The PDK used here is IHP SG13G2 with a modified .lib file: the timing, capacitance and power values were changed, while the .lef, .gds and wire RC files are unchanged. All results below are for the modified .lib, and differ from what the original PDK gives.

<file path="config.mk">
export PLATFORM = ihp-sg13g2
export DESIGN_NAME = mul_div_unit
export DESIGN_NICKNAME = d
export VERILOG_FILES = /design/src/rtl/mul_div_unit.sv
export SDC_FILE = /design/constraint.sdc
export NUM_CORES = 1
export LEC_CHECK = 0
export BUFFER_PORTS_ARGS = -buffer_cell sg13g2_buf_2
export CAP_MARGIN = 20
export CORE_MARGIN = 17
export CORE_UTILIZATION = 46
export CTS_CLUSTER_DIAMETER = 100
export CTS_CLUSTER_SIZE = 7
export DETAILED_ROUTE_END_ITERATION = 10
export GPL_ROUTABILITY_DRIVEN = 0
export LIB_FILES = /design/modified/sg13g2_stdcell_typ_1p20V_25C.lib
export PLACE_DENSITY_LB_ADDON = 0.08
export SLEW_MARGIN = 5
export SYNTH_ARGS = -nofsm -noshare
export SYNTH_HDL_FRONTEND = slang
export SYNTH_SLANG_ARGS = --single-unit
</file>
<file path="constraint.sdc">
create_clock -name clk -period 3.5 [get_ports clk]
set_input_delay 0.175 -clock clk [delete_from_list [all_inputs] [get_ports clk]]
set_output_delay 0.175 -clock clk [all_outputs]
set_load 0.01 [all_outputs]
</file>
<file path="src/rtl/mul_div_unit.sv">
// Multi-cycle signed multiply (Booth radix-2) / divide (restoring) engine.
// One WIDTH-iteration run, a sign-fixup cycle, then a single-cycle done pulse.
module mul_div_unit #(
   parameter int WIDTH = 32
) (
   input  logic             clk,
   input  logic             clr,
   input  logic             start,
   input  logic             op,
   input  logic [WIDTH-1:0] a,
   input  logic [WIDTH-1:0] b,
   output logic             busy,
   output logic             done,
   output logic             div_by_zero,
   output logic [WIDTH-1:0] hi,
   output logic [WIDTH-1:0] lo
);

   localparam int CW = (WIDTH > 1) ? $clog2(WIDTH) : 1;
   localparam logic [CW-1:0] LAST = CW'(WIDTH - 1);

   localparam logic [2:0] IDLE    = 3'd0;
   localparam logic [2:0] MUL_RUN = 3'd1;
   localparam logic [2:0] DIV_RUN = 3'd2;
   localparam logic [2:0] FIXUP   = 3'd3;
   localparam logic [2:0] DONE    = 3'd4;

   logic [2:0]       state;
   logic [CW-1:0]    cnt;
   // acc is the Booth accumulator for MUL and the partial remainder for DIV;
   // mq is the multiplier/low product for MUL and the quotient for DIV.
   logic [WIDTH:0]   acc;
   logic [WIDTH-1:0] mq;
   logic [WIDTH-1:0] mcand;
   logic             q_1;
   logic             op_r, sa, sb, bz;
   logic [WIDTH-1:0] a_r;

   logic [WIDTH-1:0] a_mag, b_mag, quo_s, rem_s;
   logic [WIDTH:0]   a_ext, booth_sum, div_shift, div_trial;

   always_comb begin
      a_mag     = a[WIDTH-1] ? -a : a;
      b_mag     = b[WIDTH-1] ? -b : b;
      a_ext     = {mcand[WIDTH-1], mcand};
      booth_sum = acc;
      case ({mq[0], q_1})
         2'b01:   booth_sum = acc + a_ext;
         2'b10:   booth_sum = acc - a_ext;
         default: booth_sum = acc;
      endcase
      div_shift = {acc[WIDTH-1:0], mq[WIDTH-1]};
      div_trial = div_shift - {1'b0, mcand};
      // Truncating division: quotient sign from sign(a)^sign(b), remainder follows a.
      quo_s     = (sa ^ sb) ? -mq : mq;
      rem_s     = sa ? -acc[WIDTH-1:0] : acc[WIDTH-1:0];
   end

   assign busy = (state == MUL_RUN) || (state == DIV_RUN) || (state == FIXUP);
   assign done = (state == DONE);

   always_ff @(posedge clk) begin
      if (!clr) begin
         state       <= IDLE;
         cnt         <= '0;
         acc         <= '0;
         mq          <= '0;
         mcand       <= '0;
         q_1         <= 1'b0;
         op_r        <= 1'b0;
         sa          <= 1'b0;
         sb          <= 1'b0;
         bz          <= 1'b0;
         a_r         <= '0;
         hi          <= '0;
         lo          <= '0;
         div_by_zero <= 1'b0;
      end else begin
         case (state)
            IDLE: if (start) begin
               op_r        <= op;
               a_r         <= a;
               sa          <= a[WIDTH-1];
               sb          <= b[WIDTH-1];
               bz          <= (b == '0);
               cnt         <= '0;
               acc         <= '0;
               q_1         <= 1'b0;
               div_by_zero <= 1'b0;
               if (op) begin
                  mq    <= a_mag;
                  mcand <= b_mag;
                  state <= DIV_RUN;
               end else begin
                  mq    <= b;
                  mcand <= a;
                  state <= MUL_RUN;
               end
            end
            MUL_RUN: begin
               {acc, mq, q_1} <= {booth_sum[WIDTH], booth_sum, mq};
               cnt            <= cnt + 1'b1;
               if (cnt == LAST) state <= FIXUP;
            end
            DIV_RUN: begin
               if (!div_trial[WIDTH]) begin
                  acc <= div_trial;
                  mq  <= {mq[WIDTH-2:0], 1'b1};
               end else begin
                  acc <= div_shift;
                  mq  <= {mq[WIDTH-2:0], 1'b0};
               end
               cnt <= cnt + 1'b1;
               if (cnt == LAST) state <= FIXUP;
            end
            FIXUP: begin
               if (op_r) begin
                  if (bz) begin
                     hi          <= a_r;
                     lo          <= '1;
                     div_by_zero <= 1'b1;
                  end else begin
                     hi <= rem_s;
                     lo <= quo_s;
                  end
               end else begin
                  hi <= acc[WIDTH-1:0];
                  lo <= mq;
               end
               state <= DONE;
            end
            DONE:    state <= IDLE;
            default: state <= IDLE;
         endcase
      end
   end

endmodule

</file>
<file path="ihp-sg13g2_excerpts/config.mk">
# From ihp-sg13g2/config.mk (excerpt)
# The design's config.mk overrides what is set with ?=.
export DONT_USE_CELLS += \
sg13g2_lgcp_1 \
sg13g2_sighold \
sg13g2_slgcp_1 \
sg13g2_dfrbp_2
export CORE_MARGIN ?= 17.5
export PLACE_DENSITY ?= 0.65
export MIN_ROUTING_LAYER    ?= Metal2
export MAX_ROUTING_LAYER    ?= Metal5
</file>
<file path="ihp-sg13g2_excerpts/tech.lef">
# From ihp-sg13g2/lef/sg13g2_tech.lef (excerpt)
LAYER Metal2
  TYPE ROUTING ;
  DIRECTION VERTICAL ;
  PITCH 0.48 ;
  WIDTH 0.20 ;
END Metal2
LAYER Metal3
  TYPE ROUTING ;
  DIRECTION HORIZONTAL ;
  PITCH 0.42 ;
  WIDTH 0.20 ;
END Metal3
LAYER Metal4
  TYPE ROUTING ;
  DIRECTION VERTICAL ;
  PITCH 0.48 ;
  WIDTH 0.20 ;
END Metal4
LAYER Metal5
  TYPE ROUTING ;
  DIRECTION HORIZONTAL ;
  PITCH 0.42 ;
  WIDTH 0.20 ;
END Metal5
# From ihp-sg13g2/lef/sg13g2_stdcell.lef (excerpt)
SITE CoreSite
  CLASS CORE ;
  SIZE 0.48 BY 3.78 ;
END CoreSite
</file>
<file path="ihp-sg13g2_excerpts/setRC.tcl">
# From ihp-sg13g2/setRC.tcl (excerpt)
# Resistance in kohm and capacitance in pF, per um of wire. Final timing uses extracted values instead.
set_layer_rc -layer Metal2 -resistance 2.53519E-03 -capacitance 1.69121E-04
set_layer_rc -layer Metal3 -resistance 1.54329E-03 -capacitance 1.82832E-04
set_layer_rc -layer Metal4 -resistance 6.31424E-04 -capacitance 1.66454E-04
set_layer_rc -layer Metal5 -resistance 6.84051E-04 -capacitance 8.57431E-05
set_wire_rc -signal -resistance 2.07259E-03 -capacitance 1.73072E-04
set_wire_rc -clock -resistance 2.48603E-03 -capacitance 1.44812E-04
</file>
<file path="ihp-sg13g2_excerpts/modified/cells.lib">
/* Modified .lib (not the original IHP SG13G2 values) */
/* An excerpt, not the whole library; the values are the modified ones that the flow read. It holds,
   for a selection of cell families, the type with the most total area after synthesis of the first
   run. It also covers part of the worst setup path after synthesis of the first run. Some of that
   path's arcs have their delay table, with only the index points near the path's slews and loads.
   Where several tables fit an arc's edges, the slowest sets its delay; tables that set no delay on
   this path are left out. Further tables are examples, with their first few index points only.
   Everything else is left out. */
/* /design/modified/sg13g2_stdcell_typ_1p20V_25C.lib (modified) */
library (sg13g2_stdcell_typ_1p20V_25C) {
  delay_model : table_lookup;
  capacitive_load_unit (1,pf);
  leakage_power_unit : "1pW";
  time_unit : "1ns";
  voltage_unit : "1V";
  nom_voltage : 1.2;
  power_lut_template (POWER_7x7ds1) {
    variable_1 : input_transition_time;
    variable_2 : total_output_net_capacitance;
  }
  lu_table_template (TIMING_DELAY_7x7ds1) {
    variable_1 : input_net_transition;
    variable_2 : total_output_net_capacitance;
  }
  power_lut_template (passive_POWER_7x1ds1) {
    variable_1 : input_transition_time;
  }
  cell (sg13g2_a21oi_1) {
    area : 9.072;
    cell_leakage_power : 214.072;
    pin (Y) {
      direction : "output";
      function : "!((A1*A2)+B1)";
      max_capacitance : 0.3;
      internal_power () {
        related_pin : "B1";
        rise_power (POWER_7x7ds1) {
          index_1 ("0.0186, 0.0966");
          index_2 ("0.001, 0.0234, 0.039");
          values ( \
            "0.00246935, 0.00296204, 0.00291659", \
            "0.0024039, 0.00268801, 0.0027409" \
          );
        }
      }
    }
    pin (A1) {
      direction : "input";
      capacitance : 0.00256183;
    }
    pin (A2) {
      direction : "input";
      capacitance : 0.00259207;
    }
    pin (B1) {
      direction : "input";
      capacitance : 0.00244655;
    }
  }
  cell (sg13g2_a21oi_2) {
    area : 14.5152;
    pin (Y) {
      direction : "output";
      function : "!((A1*A2)+B1)";
      max_capacitance : 0.6;
      timing () {
        related_pin : "A1";
        timing_sense : negative_unate;
        timing_type : combinational;
        cell_fall (TIMING_DELAY_7x7ds1) {
          index_1 ("0.0186, 0.0966");
          index_2 ("0.001, 0.0468");
          values ( \
            "0.0415087, 0.153673", \
            "0.0732825, 0.202009" \
          );
        }
      }
    }
    pin (A1) {
      direction : "input";
      capacitance : 0.00494108;
    }
    pin (A2) {
      direction : "input";
      capacitance : 0.00516824;
    }
    pin (B1) {
      direction : "input";
      capacitance : 0.00479409;
    }
  }
  cell (sg13g2_and2_1) {
    area : 9.072;
    cell_leakage_power : 302.742;
    pin (X) {
      direction : "output";
      function : "(A*B)";
      max_capacitance : 0.3;
      timing () {
        related_pin : "A";
        timing_sense : positive_unate;
        timing_type : combinational;
        cell_rise (TIMING_DELAY_7x7ds1) {
          index_1 ("0.0186, 0.0966");
          index_2 ("0.001, 0.0234");
          values ( \
            "0.0841978, 0.171554", \
            "0.125079, 0.213671" \
          );
        }
      }
    }
    pin (A) {
      direction : "input";
      capacitance : 0.0020849;
    }
    pin (B) {
      direction : "input";
      capacitance : 0.00207962;
    }
  }
  cell (sg13g2_buf_1) {
    area : 7.2576;
    cell_leakage_power : 286.824;
    pin (X) {
      direction : "output";
      function : "A";
      max_capacitance : 0.3;
    }
    pin (A) {
      direction : "input";
      capacitance : 0.0026029;
    }
  }
  cell (sg13g2_buf_2) {
    area : 9.072;
    pin (X) {
      direction : "output";
      function : "A";
      max_capacitance : 0.6;
      timing () {
        related_pin : "A";
        timing_sense : positive_unate;
        timing_type : combinational;
        cell_rise (TIMING_DELAY_7x7ds1) {
          index_1 ("0.0186, 0.0966, 0.174, 0.3294");
          index_2 ("0.001, 0.0468");
          values ( \
            "0.058311, 0.13125", \
            "0.0972487, 0.171312", \
            "0.122442, 0.198046", \
            "0.158904, 0.238906" \
          );
        }
      }
    }
    pin (A) {
      direction : "input";
      capacitance : 0.00301215;
    }
  }
  cell (sg13g2_dfrbpq_1) {
    area : 48.9888;
    cell_leakage_power : 1097.61;
    pin (Q) {
      direction : "output";
      function : "IQ";
      max_capacitance : 0.3;
      timing () {
        related_pin : "CLK";
        timing_sense : non_unate;
        timing_type : rising_edge;
        cell_fall (TIMING_DELAY_7x7ds1) {
          index_1 ("0.0186, 0.0966, 0.174");
          index_2 ("0.001, 0.0234, 0.039");
          values ( \
            "0.165085, 0.223756, 0.260792", \
            "0.205327, 0.264133, 0.301315", \
            "0.232379, 0.291154, 0.328296" \
          );
        }
      }
    }
    pin (CLK) {
      direction : "input";
      capacitance : 0.00318513;
      internal_power () {
        rise_power (passive_POWER_7x1ds1) {
          index_1 ("0.0186, 0.0966, 0.174");
          values ( \
            "0.0141399, 0.0136454, 0.0136792" \
          );
        }
      }
    }
    pin (D) {
      direction : "input";
      capacitance : 0.00163256;
    }
    pin (RESET_B) {
      direction : "input";
      capacitance : 0.00584966;
    }
    ff (IQ,IQN) {
      clear : "RESET_B'";
      clocked_on : "CLK";
      next_state : "D";
    }
  }
  cell (sg13g2_inv_1) {
    area : 5.4432;
    cell_leakage_power : 156.248;
    pin (Y) {
      direction : "output";
      function : "!(A)";
      max_capacitance : 0.3;
      timing () {
        related_pin : "A";
        timing_sense : negative_unate;
        timing_type : combinational;
        cell_rise (TIMING_DELAY_7x7ds1) {
          index_1 ("0.0186, 0.0966");
          index_2 ("0.001, 0.0234");
          values ( \
            "0.0304358, 0.125647", \
            "0.0589534, 0.188521" \
          );
        }
      }
    }
    pin (A) {
      direction : "input";
      capacitance : 0.00298215;
    }
  }
  cell (sg13g2_mux2_1) {
    area : 18.144;
    cell_leakage_power : 440.947;
    pin (X) {
      direction : "output";
      function : "(!S*A0)+(S*A1)";
      max_capacitance : 0.3;
      timing () {
        related_pin : "S";
        timing_sense : positive_unate;
        timing_type : combinational;
        when : "(!A0 * A1)";
        cell_fall (TIMING_DELAY_7x7ds1) {
          index_1 ("0.0186, 0.0966, 0.174, 0.3294");
          index_2 ("0.001, 0.0234, 0.039");
          values ( \
            "0.204557, 0.329055, 0.397252", \
            "0.262181, 0.38711, 0.456008", \
            "0.3037, 0.431171, 0.500461", \
            "0.367456, 0.501317, 0.571005" \
          );
        }
      }
      timing () {
        related_pin : "S";
        timing_sense : negative_unate;
        timing_type : combinational;
        when : "(A0 * !A1)";
        cell_fall (TIMING_DELAY_7x7ds1) {
          index_1 ("0.0186, 0.0966, 0.174, 0.3294");
          index_2 ("0.001, 0.0234");
          values ( \
            "0.261967, 0.386853", \
            "0.325065, 0.449814", \
            "0.365273, 0.489799", \
            "0.422948, 0.547652" \
          );
        }
      }
    }
    pin (A0) {
      direction : "input";
      capacitance : 0.00216883;
    }
    pin (A1) {
      direction : "input";
      capacitance : 0.00225;
    }
    pin (S) {
      direction : "input";
      capacitance : 0.00393924;
    }
  }
  cell (sg13g2_nand2_1) {
    area : 7.2576;
    cell_leakage_power : 220.988;
    pin (Y) {
      direction : "output";
      function : "!(A*B)";
      max_capacitance : 0.3;
    }
    pin (A) {
      direction : "input";
      capacitance : 0.0034054;
    }
    pin (B) {
      direction : "input";
      capacitance : 0.00351418;
    }
  }
  cell (sg13g2_nand3_1) {
    area : 9.072;
    pin (Y) {
      direction : "output";
      function : "!(A*B*C)";
      max_capacitance : 0.3;
      timing () {
        related_pin : "B";
        timing_sense : negative_unate;
        timing_type : combinational;
        cell_fall (TIMING_DELAY_7x7ds1) {
          index_1 ("0.0186, 0.0966, 0.174");
          index_2 ("0.001, 0.0234");
          values ( \
            "0.0714418, 0.252782", \
            "0.106263, 0.298907", \
            "0.129225, 0.341179" \
          );
        }
      }
    }
    pin (A) {
      direction : "input";
      capacitance : 0.00339813;
    }
    pin (B) {
      direction : "input";
      capacitance : 0.0035512;
    }
    pin (C) {
      direction : "input";
      capacitance : 0.00351542;
    }
  }
  cell (sg13g2_nor2_1) {
    area : 7.2576;
    cell_leakage_power : 198.187;
    pin (Y) {
      direction : "output";
      function : "!(A+B)";
      max_capacitance : 0.3;
    }
    pin (A) {
      direction : "input";
      capacitance : 0.00279743;
    }
    pin (B) {
      direction : "input";
      capacitance : 0.00268554;
    }
  }
  cell (sg13g2_nor4_1) {
    area : 10.8864;
    pin (Y) {
      direction : "output";
      function : "!(A+B+C+D)";
      max_capacitance : 0.3;
      timing () {
        related_pin : "A";
        timing_sense : negative_unate;
        timing_type : combinational;
        cell_rise (TIMING_DELAY_7x7ds1) {
          index_1 ("0.0186, 0.0966");
          index_2 ("0.001, 0.0234");
          values ( \
            "0.174964, 0.577729", \
            "0.213153, 0.617096" \
          );
        }
      }
    }
    pin (A) {
      direction : "input";
      capacitance : 0.00274781;
    }
    pin (B) {
      direction : "input";
      capacitance : 0.00276276;
    }
    pin (C) {
      direction : "input";
      capacitance : 0.00273454;
    }
    pin (D) {
      direction : "input";
      capacitance : 0.00260598;
    }
  }
  cell (sg13g2_o21ai_1) {
    area : 9.072;
    cell_leakage_power : 282.407;
    pin (Y) {
      direction : "output";
      function : "!((A1+A2)*B1)";
      max_capacitance : 0.3;
      timing () {
        related_pin : "A2";
        timing_sense : negative_unate;
        timing_type : combinational;
        cell_rise (TIMING_DELAY_7x7ds1) {
          index_1 ("0.0186, 0.0966, 0.174, 0.3294");
          index_2 ("0.001, 0.0234, 0.039");
          values ( \
            "0.0748593, 0.276946, 0.414382", \
            "0.112509, 0.32255, 0.460436", \
            "0.138934, 0.367098, 0.505545", \
            "0.177057, 0.44991, 0.596516" \
          );
        }
      }
      internal_power () {
        related_pin : "B1";
        rise_power (POWER_7x7ds1) {
          index_1 ("0.0186, 0.0966");
          index_2 ("0.001, 0.0234");
          values ( \
            "0.00236481, 0.00308194", \
            "0.00215065, 0.00275236" \
          );
        }
      }
    }
    pin (A1) {
      direction : "input";
      capacitance : 0.00300068;
    }
    pin (A2) {
      direction : "input";
      capacitance : 0.00297313;
    }
    pin (B1) {
      direction : "input";
      capacitance : 0.00285657;
    }
  }
  cell (sg13g2_or2_1) {
    area : 9.072;
    cell_leakage_power : 195.321;
    pin (X) {
      direction : "output";
      function : "(A+B)";
      max_capacitance : 0.3;
      timing () {
        related_pin : "B";
        timing_sense : positive_unate;
        timing_type : combinational;
        cell_rise (TIMING_DELAY_7x7ds1) {
          index_1 ("0.0186, 0.0966");
          index_2 ("0.001, 0.0234, 0.039");
          values ( \
            "0.0589755, 0.133132, 0.182089", \
            "0.097592, 0.172536, 0.22166" \
          );
        }
      }
    }
    pin (A) {
      direction : "input";
      capacitance : 0.0021725;
    }
    pin (B) {
      direction : "input";
      capacitance : 0.00202147;
    }
  }
  cell (sg13g2_tiehi) {
    area : 7.2576;
    cell_leakage_power : 134.713;
    pin (L_HI) {
      direction : "output";
      function : "1";
    }
  }
  cell (sg13g2_xnor2_1) {
    area : 14.5152;
    cell_leakage_power : 545.348;
    pin (Y) {
      direction : "output";
      function : "!(A^B)";
      max_capacitance : 0.3;
      timing () {
        related_pin : "B";
        timing_sense : positive_unate;
        timing_type : combinational;
        when : "A";
        cell_rise (TIMING_DELAY_7x7ds1) {
          index_1 ("0.0966, 0.174");
          index_2 ("0.001, 0.0234");
          values ( \
            "0.13043, 0.219261", \
            "0.158183, 0.248175" \
          );
        }
      }
    }
    pin (A) {
      direction : "input";
      capacitance : 0.00444121;
    }
    pin (B) {
      direction : "input";
      capacitance : 0.00401976;
    }
  }
}
</file>
# results with the modified .lib
# Use of the excerpt's cells after synthesis of the first run
[synth_cell_usage]
columns = ["lib_cell", "count", "area_um2"]
rows = [
  ["dfrbpq_1", 206, 10091.7],
  ["a21oi_1", 304, 2757.9],
  ["o21ai_1", 277, 2512.9],
  ["xnor2_1", 149, 2162.8],
  ["nand2_1", 281, 2039.4],
  ["nor2_1", 269, 1952.3],
  ["buf_1", 251, 1821.7],
  ["nand3_1", 71, 644.1],
  ["buf_2", 55, 499.0],
  ["inv_1", 86, 468.1],
  ["or2_1", 24, 217.7],
  ["and2_1", 23, 208.7],
  ["mux2_1", 11, 199.6],
  ["nor4_1", 12, 130.6],
  ["a21oi_2", 3, 43.5],
  ["tiehi", 1, 7.3],
  ["types not in the excerpt (23)", 594, 7145.9],
  ["all cells", 2617, 32903.1],
]

# Slew, load and delay along the worst setup path after synthesis of the first run
# Ideal clock, no wire load.
[synth_launch]
path_type = "register to register"
launch_clock_arrival_ns = 0.0000
[synth_arcs]
columns = ["lib_cell", "pins", "edge_in_out", "input_transition_ns", "output_load_pF", "cell_delay_ns", "out_arrival_ns"]
rows = [
  ["dfrbpq_1", "CLK->Q", "rise->fall", 0.0000, 0.0030, 0.1606, 0.1606],
  ["buf_2", "A->X", "fall->fall", 0.0215, 0.0126, 0.0811, 0.2417],
  ["nor4_1", "A->Y", "fall->rise", 0.0339, 0.0026, 0.2119, 0.4536],
  ["buf_1", "A->X", "rise->rise", 0.1667, 0.0232, 0.1749, 0.6285],
  ["nand3_1", "A->Y", "rise->fall", 0.1081, 0.0118, 0.1938, 0.8224],
  ["mux2_1", "S->X", "fall->fall", 0.2034, 0.0025, 0.3244, 1.1467],
  ["a221oi_1", "B1->Y", "fall->rise", 0.0711, 0.0058, 0.1810, 1.3277],
  ["o21ai_1", "A1->Y", "rise->fall", 0.1668, 0.0025, 0.1229, 1.4505],
  ["a221oi_1", "B1->Y", "fall->rise", 0.0698, 0.0064, 0.1858, 1.6363],
  ["nand3b_1", "C->Y", "rise->fall", 0.1719, 0.0054, 0.1759, 1.8122],
  ["o21ai_1", "A2->Y", "fall->rise", 0.1106, 0.0031, 0.1369, 1.9492],
  ["buf_2", "A->X", "rise->rise", 0.1029, 0.0167, 0.1247, 2.0738],
  ["a21oi_2", "A1->Y", "rise->fall", 0.0502, 0.0103, 0.0784, 2.1523],
  ["nand4_1", "C->Y", "fall->rise", 0.0673, 0.0037, 0.0825, 2.2348],
  ["nand3_1", "B->Y", "rise->fall", 0.0663, 0.0078, 0.1495, 2.3842],
  ["a221oi_1", "A1->Y", "fall->rise", 0.1256, 0.0031, 0.1855, 2.5697],
  ["buf_2", "A->X", "rise->rise", 0.1276, 0.0096, 0.1214, 2.6911],
  ["or2_1", "B->X", "rise->rise", 0.0376, 0.0031, 0.0752, 2.7663],
  ["buf_2", "A->X", "rise->rise", 0.0320, 0.0133, 0.0846, 2.8509],
  ["mux2_1", "S->X", "rise->fall", 0.0409, 0.0024, 0.2876, 3.1385],
  ["a221oi_1", "C1->Y", "fall->rise", 0.0656, 0.0040, 0.1160, 3.2546],
  ["xnor2_1", "B->Y", "rise->rise", 0.1414, 0.0026, 0.1530, 3.4075],
  ["a22oi_1", "B2->Y", "rise->fall", 0.0944, 0.0026, 0.0770, 3.4845],
  ["a21oi_1", "A1->Y", "fall->rise", 0.0651, 0.0016, 0.0759, 3.5604],
]
[synth_path_end]
t_arrival_ns = 3.5604
t_required_ns = 3.3623
setup_slack_ns = -0.1981

# results with the modified .lib
==> qor.yml, run 1 <==
outcome:
  status: "finished with violations"
  failed_checks: "negative setup slack"
clock_network:
  clockBufferDepth: 3
  clock_latency_ns: 0.35
  cts_root_buf: "buf_8"
  postCtsHoldBufs: 0
  cts.clk_slew.worst_paths_ns: 0.03
  numCtsBuffers: 41
  htreeDepth: 3
  cts_tree: "built"
  clock-sinks: 206
sta:
  maxSlewHeadroom_pct: 73.16
  slew_violations: 0
  skew_ns: 0.01456
  fin_crit_sh_pct: 119.9
  fmax_mhz: 238.3
  fin_ws_ns: -0.6964
  final-hold-violation-count: 0
  drv_fanout: 0
  setup_viol_count_final: 47
  tightest_slew_ns: 0.6731
  rsz0062_at_grt: "true"
  min_period_ns: 4.196
  tns_ns: -18.11
hold_path:
  holdCritStartpoint: "a[30]"
  hold_class: "in -> reg"
  whs_endpoint: "a_r[30]$_SDFFE_PN0P_"
  hold_depth: 3
setup_path:
  slowest_delay_ns: 0.31
  start_kind: "register"
  crit_required_ns: 3.71
  r2r_end: "acc[30]$_SDFFE_PN0P_"
  path_buf_inv: 9
  worstPathArrival_ns: 4.40
  rr_worst_depth: 26
  path_max_fanout: 7
  cp_slowest_cell: "nand4_1"
  r2r_start: "mcand[0]$_SDFFE_PN0P_"
  worstSetupPathType: "reg -> reg"
  worstSetupEndpointType: "register"
  worstSetupPathDepth: 26
  path_common_cell: "buf_2"
  r2r_slack_ns: -0.70
  path_delay_family: "simple AND/OR/NAND/NOR gates"
global_routing:
  grt_max_degree: 9
  grt-ovfl-total: 0
  grt_pass1_wl_mm: 138.7
  groute.usage.overall_pct: 13.03
  antenna_found_initial: 0
  grt_pass1_vias: 19870
yosys:
  ys.flop_type: "dfrbpq_1"
  synth-warning-count: 1
  syn_inst: 2617
  synthDistinctLibCells: 39
  syn_area_um2: 32910
  syn_avg_cell_area_um2: 12.57
  netlist.area_leader.share_pct: 30.67
  synthTopCellsByArea: "dfrbpq_1 31%, a21oi_1 8.4%, o21ai_1 7.6%, xnor2_1 6.6%, nand2_1 6.2%"
  ys_ff_latch: 206
  synth_top_area_cell: "dfrbpq_1"
  yosysSeqAreaShare_pct: 30.67
finish:
  drive_gt1_share_pct: 11.47
  syn_to_final_growth_pct: 24.24
  n_fill_cell: 4117
  mostFrequentLayoutCells: "613 x buf_1, 292 x a21oi_1, 277 x o21ai_1"
  diodes: 0
  nets: 3453
  layout_commonest_cell: "buf_1"
floorplan:
  rows: 70
  die_w_um: 301.5
  start_util_pct: 46.60
  core_area_um2: 70620
  dieArea_um2: 90880
  pin_count: 135
  die_y_um: 301.5
  tapCellCount: 0
power_and_ir_drop:
  leakage_uw: 4.782
  cellPowerDensity_nw_per_um2: 303.7
  total_power_uw: 12420
  peakVddDrop_mv: 16.11
routing:
  dr.pass1.iters: 5
  dr.first_iter.drc_count: 1583
  num_vias: 20640
  drc_errors: 0
  viasPerCell: 6.085
  ant_nets: 0
  finalWirelength_mm: 93.08
  wl_per_cell_um: 27.45
run:
  drv_cap: 0
placement:
  dpl.hpwl_mm: 74.27
  portBuffers: 134
stage by stage:
| stage | hold WS, ns | cell area [µm²] | setup slack [ns] | cells | utilization (%) |
|---|---|---|---|---|---|
| finish | 0.07521 | 40880 | -0.6964 | 3391 | 57.90 |
| global route | 0.04776 | 40880 | -0.8649 | 3391 | 57.90 |
| CTS | 0.03370 | 40120 | -0.5287 | 3358 | 56.81 |
| detailed placement | 0.3335 | 37300 | -0.7605 | 3191 | 52.81 |
| global placement | 0.3284 | 37300 | -0.6161 | 3191 | 52.81 |
| floorplan | 0.3008 | 34430 | -0.1854 | 2822 | - |
synth_stat cells (10+ instances only):
| cell type | instances |
|---|---|
| inv_1 | 86 |
| or4_1 | 11 |
| xor2_1 | 84 |
| inv_2 | 12 |
| a21o_1 | 32 |
| nand2b_1 | 70 |
| o21ai_1 | 277 |
| dfrbpq_1 | 206 |
| nand3b_1 | 22 |
| buf_1 | 251 |
| nand2_1 | 281 |
| nor4_1 | 12 |
| a221oi_1 | 77 |
| nand4_1 | 31 |
| a22oi_1 | 76 |
| xnor2_1 | 149 |
| or2_1 | 24 |
| buf_2 | 55 |
| and4_1 | 11 |
| and2_1 | 23 |
| nand3_1 | 71 |
| nor3_1 | 62 |
| nor2_1 | 269 |
| a21oi_1 | 304 |
| and3_1 | 15 |
| or3_1 | 10 |
| mux2_1 | 11 |
| nor2b_1 | 41 |
sequential cells by signal, indices dropped and copies added, names as in the netlist:
register     flops
sa               1
hi              32
lo              32
op_r             1
q_1              1
div_by_zero      1
sb               1
bz               1
state            3
acc             33
mq              32
cnt              5
a_r             31
mcand           32
repair_timing:
action                                  CTS  global route
setup buffers                           119            74
gates resized for setup                  33            85
endpoints found under the setup margin   44            57
pin swaps                                72            74
power breakdown:
part / internal [µW] / switching, µW
Sequential: 4500 / 160
Clock: 1990 / 901
Combinational: 2530 / 2340
worst max path at each step:
stage	from	slack, ns	to
2_1_floorplan	mcand[4]$_SDFFE_PN0P_	-0.19	acc[29]$_SDFFE_PN0P_
3_3_place_gp	mcand[0]$_SDFFE_PN0P_	-0.62	acc[29]$_SDFFE_PN0P_
3_5_place_dp	mcand[0]$_SDFFE_PN0P_	-0.76	acc[6]$_SDFFE_PN0P_
4_1_cts	mcand[3]$_SDFFE_PN0P_	-0.53	acc[29]$_SDFFE_PN0P_
5_1_grt	mcand[3]$_SDFFE_PN0P_	-0.86	acc[18]$_SDFFE_PN0P_
6_report	mcand[0]$_SDFFE_PN0P_	-0.70	acc[30]$_SDFFE_PN0P_
kinds of logic (layout without fill, tap and decap cells):
logic type | after synthesis | after routing | synth area share [%]
simple gates | 978 | 978 | 25.61
xor+xnor | 233 | 233 | 10.28
other cells | 1 | 206 | 0.02206
buf+inv | 419 | 988 | 9.518
compound gates | 769 | 769 | 23.29
mux | 11 | 11 | 0.6066
flops | 206 | 206 | 30.67
worst reg2reg max path: cells and delay by family, from the launching register on:
family	cells	stage delay, ns
DFF	1	0.20
xor gates and xnor gates	1	0.14
and+or+nand+nor	8	1.40
AOI/OAI and AO/OA	8	1.20
buffers and inverters	9	1.11
layer usage:
layer / GRT usage, % / vias up / wire [µm]
Metal5: 0 / - / 66
Metal4: 0.4547 / 13 / 5274
Metal3: 20.77 / 776 / 40730
Metal2: 32.03 / 9441 / 47010
Metal1: - / 10410 / -
final cells by class:
type	instances	area (µm²)	share of cell area, %
tie	206	1495	3.657
timing repair buffer	838	6891	16.86
clock inverter	2	18.14	0.04438
clock buffer	47	1787	4.371
multi-input combinational	1991	20000	48.91
sequential	206	10100	24.71
inverter	101	591.5	1.447
Power figures use the tool's default switching activity.
==> run 2, diff against run 1 <==
--- a/config.mk
+++ b/config.mk
@@ -6,15 +6,17 @@
 export NUM_CORES = 1
 export LEC_CHECK = 0
 export BUFFER_PORTS_ARGS = -buffer_cell sg13g2_buf_2
-export CAP_MARGIN = 20
+export CELL_PAD_IN_SITES_DETAIL_PLACEMENT = 0
+export CELL_PAD_IN_SITES_GLOBAL_PLACEMENT = 1
 export CORE_MARGIN = 17
-export CORE_UTILIZATION = 46
+export CORE_UTILIZATION = 44
 export CTS_CLUSTER_DIAMETER = 100
 export CTS_CLUSTER_SIZE = 7
 export DETAILED_ROUTE_END_ITERATION = 10
 export GPL_ROUTABILITY_DRIVEN = 0
 export LIB_FILES = /design/modified/sg13g2_stdcell_typ_1p20V_25C.lib
 export PLACE_DENSITY_LB_ADDON = 0.08
+export RECOVER_POWER = 100
 export SLEW_MARGIN = 5
 export SYNTH_ARGS = -nofsm -noshare
 export SYNTH_HDL_FRONTEND = slang
# results with the modified .lib
==> run 2 against run 1 <==
  * The run still ends with negative setup slack unresolved
  * Register-to-register slack got worse by 0.17 ns
  * Routed wire length is 3.5% higher
  * Critical path type unchanged
  * Maximum frequency shrank 3.9%
  * Combinational power shrank 4.7%
  * Count of clock-buffer cells in the layout decreased by 1
  * Clock power about the same
  * Setup slack worse by 0.17 ns
  * Sequential power about the same
  * Global-route usage increased by 0.16 points
  * Flip-flop and latch count stayed put
  * Core utilization fell by 2.5 points
  * Final cell count barely moved
==> qor.yml, run 2 (synthesis gave the netlist of run 1 again) <==
routing:
  num_vias: 20670
  viasPerCell: 6.100
  ant_nets: 0
  dr.pass1.iters: 7
  dr.first_iter.drc_count: 1383
  wl_metal3_mm: 43.76
  top_layer: "Metal5"
  wl_metal4_mm: 6.042
  drc_errors: 0
  finalWirelength_mm: 96.36
  wl_per_cell_um: 28.43
  wl_metal2_mm: 46.51
placement:
  dpl-instance-area_um2: 37510
  dp_slack_ns: -0.8463
  dp.cells: 3216
  portBuffers: 134
  dpl.hpwl_mm: 76.88
floorplan:
  start_util_pct: 44.89
  die_y_um: 307.5
  rows: 71
  tapCellCount: 0
  die_w_um: 307.5
  core_area_um2: 73300
  dieArea_um2: 94540
  pin_count: 135
sta:
  setup_viol_count_final: 56
  fin_ws_ns: -0.8666
  tightest_slew_ns: 0.5783
  min_period_ns: 4.367
  drv_fanout: 0
  slew_violations: 0
  final-hold-violation-count: 0
  skew_ns: 0.01509
  rsz0062_at_grt: "true"
  fmax_mhz: 229.0
  maxSlewHeadroom_pct: 76.94
  fin_crit_sh_pct: 124.8
global_routing:
  grt_pass1_wl_mm: 145.3
  antenna_found_initial: 0
  grt_pass1_vias: 20520
  grt-ovfl-total: 0
  grt_max_degree: 9
  groute.usage.overall_pct: 13.19
setup_path:
  slowest_delay_ns: 0.27
  worstSetupPathType: "reg -> reg"
  start_kind: "register"
  worstSetupPathDepth: 26
  path_buf_inv: 8
  path_max_fanout: 3
  cp_slowest_cell: "a221oi_1"
  path_delay_family: "compound AO/OA/AOI/OAI gates"
  crit_required_ns: 3.71
  worstSetupEndpointType: "register"
  path_common_cell: "buf_2"
  rr_worst_depth: 26
  worstPathArrival_ns: 4.58
clock_network:
  numCtsBuffers: 40
  clock_latency_ns: 0.35
  cts_tree: "built"
  htreeDepth: 3
  clock-sinks: 206
  cts_root_buf: "buf_8"
  clockBufferDepth: 3
  cts.clk_slew.worst_paths_ns: 0.03
  postCtsHoldBufs: 0
finish:
  final_cell_area_um2: 40610
  syn_to_final_growth_pct: 23.40
  largest_register_ffs: 33
  mostFrequentLayoutCells: "687 x buf_1, 285 x a21oi_1, 277 x o21ai_1"
  top_register: "acc"
  nets: 3452
  drive_gt1_share_pct: 9.206
  diodes: 0
  fin_cells: 3389
  layout_commonest_cell: "buf_1"
  final_util_pct: 55.40
run:
  drv_cap: 0
hold_path:
  hold_class: "in -> reg"
  hold_depth: 3
power_and_ir_drop:
  peakVddDrop_mv: 5.455
  cellPowerDensity_nw_per_um2: 299.8
  leakage_uw: 5.153
outcome:
  status: "finished with violations"
  failed_checks: "negative setup slack"
## run 2: area by class of cell
type,instances,area (µm²)
clock buffers,46,1756
tie cells,206,1495
fillers,4427,32690
flip-flops and latches,206,10100
clock inverters,1,7.258
repair buffers,838,6699
inverters,101,587.9
multi-input cells,1991,19960
## run 2: worst paths after layout
check                                           start              endpoint  slack, ns
worst max-delay path            mcand[3]$_SDFFE_PN0P_  acc[30]$_SDFFE_PN0P_      -0.87
worst min-delay path                            a[11]  a_r[11]$_SDFFE_PN0P_       0.07
worst max register to register  mcand[3]$_SDFFE_PN0P_  acc[30]$_SDFFE_PN0P_      -0.87
worst min register to register   a_r[19]$_SDFFE_PN0P_  a_r[19]$_SDFFE_PN0P_       0.34
## run 2: repair_timing
| item | in CTS | in global routing |
|---|---|---|
| resized for setup | 42 | 91 |
| endpoints found under the setup margin | 47 | 67 |
| pin swaps | 59 | 113 |
| setup buffers | 141 | 45 |
## run 2: layer usage
metal,global-route usage (%),up-vias
Metal5,0,-
Metal3,21.66,761
Metal4,1.093,11
Metal2,30.96,9498
Metal1,-,10400
## run 2: report_power, final
group | internal (µW) | switching (µW)
clock | 1950 | 919
combinational | 2340 | 2300
sequential | 4500 | 157
total | 8790 | 3380
## run 2: per-stage QoR
stage / hold WS (ns) / TNS (ns) / total power [µW]
after floorplan: 0.3008 / -0.8276 / 7532
after global placement: 0.3307 / -20.55 / 8768
after detailed placement: 0.3384 / -25.55 / 8820
after CTS: 0.03583 / -16.13 / 11890
after global routing: 0.04777 / -42.09 / 12720
final: 0.07195 / -23.84 / 12180
## run 2: worst min-delay path: cells and delay by family
kind	cells	cell delay, ns
compound gates	1	0.06
buf+inv	1	0.08
simple gates	1	0.05
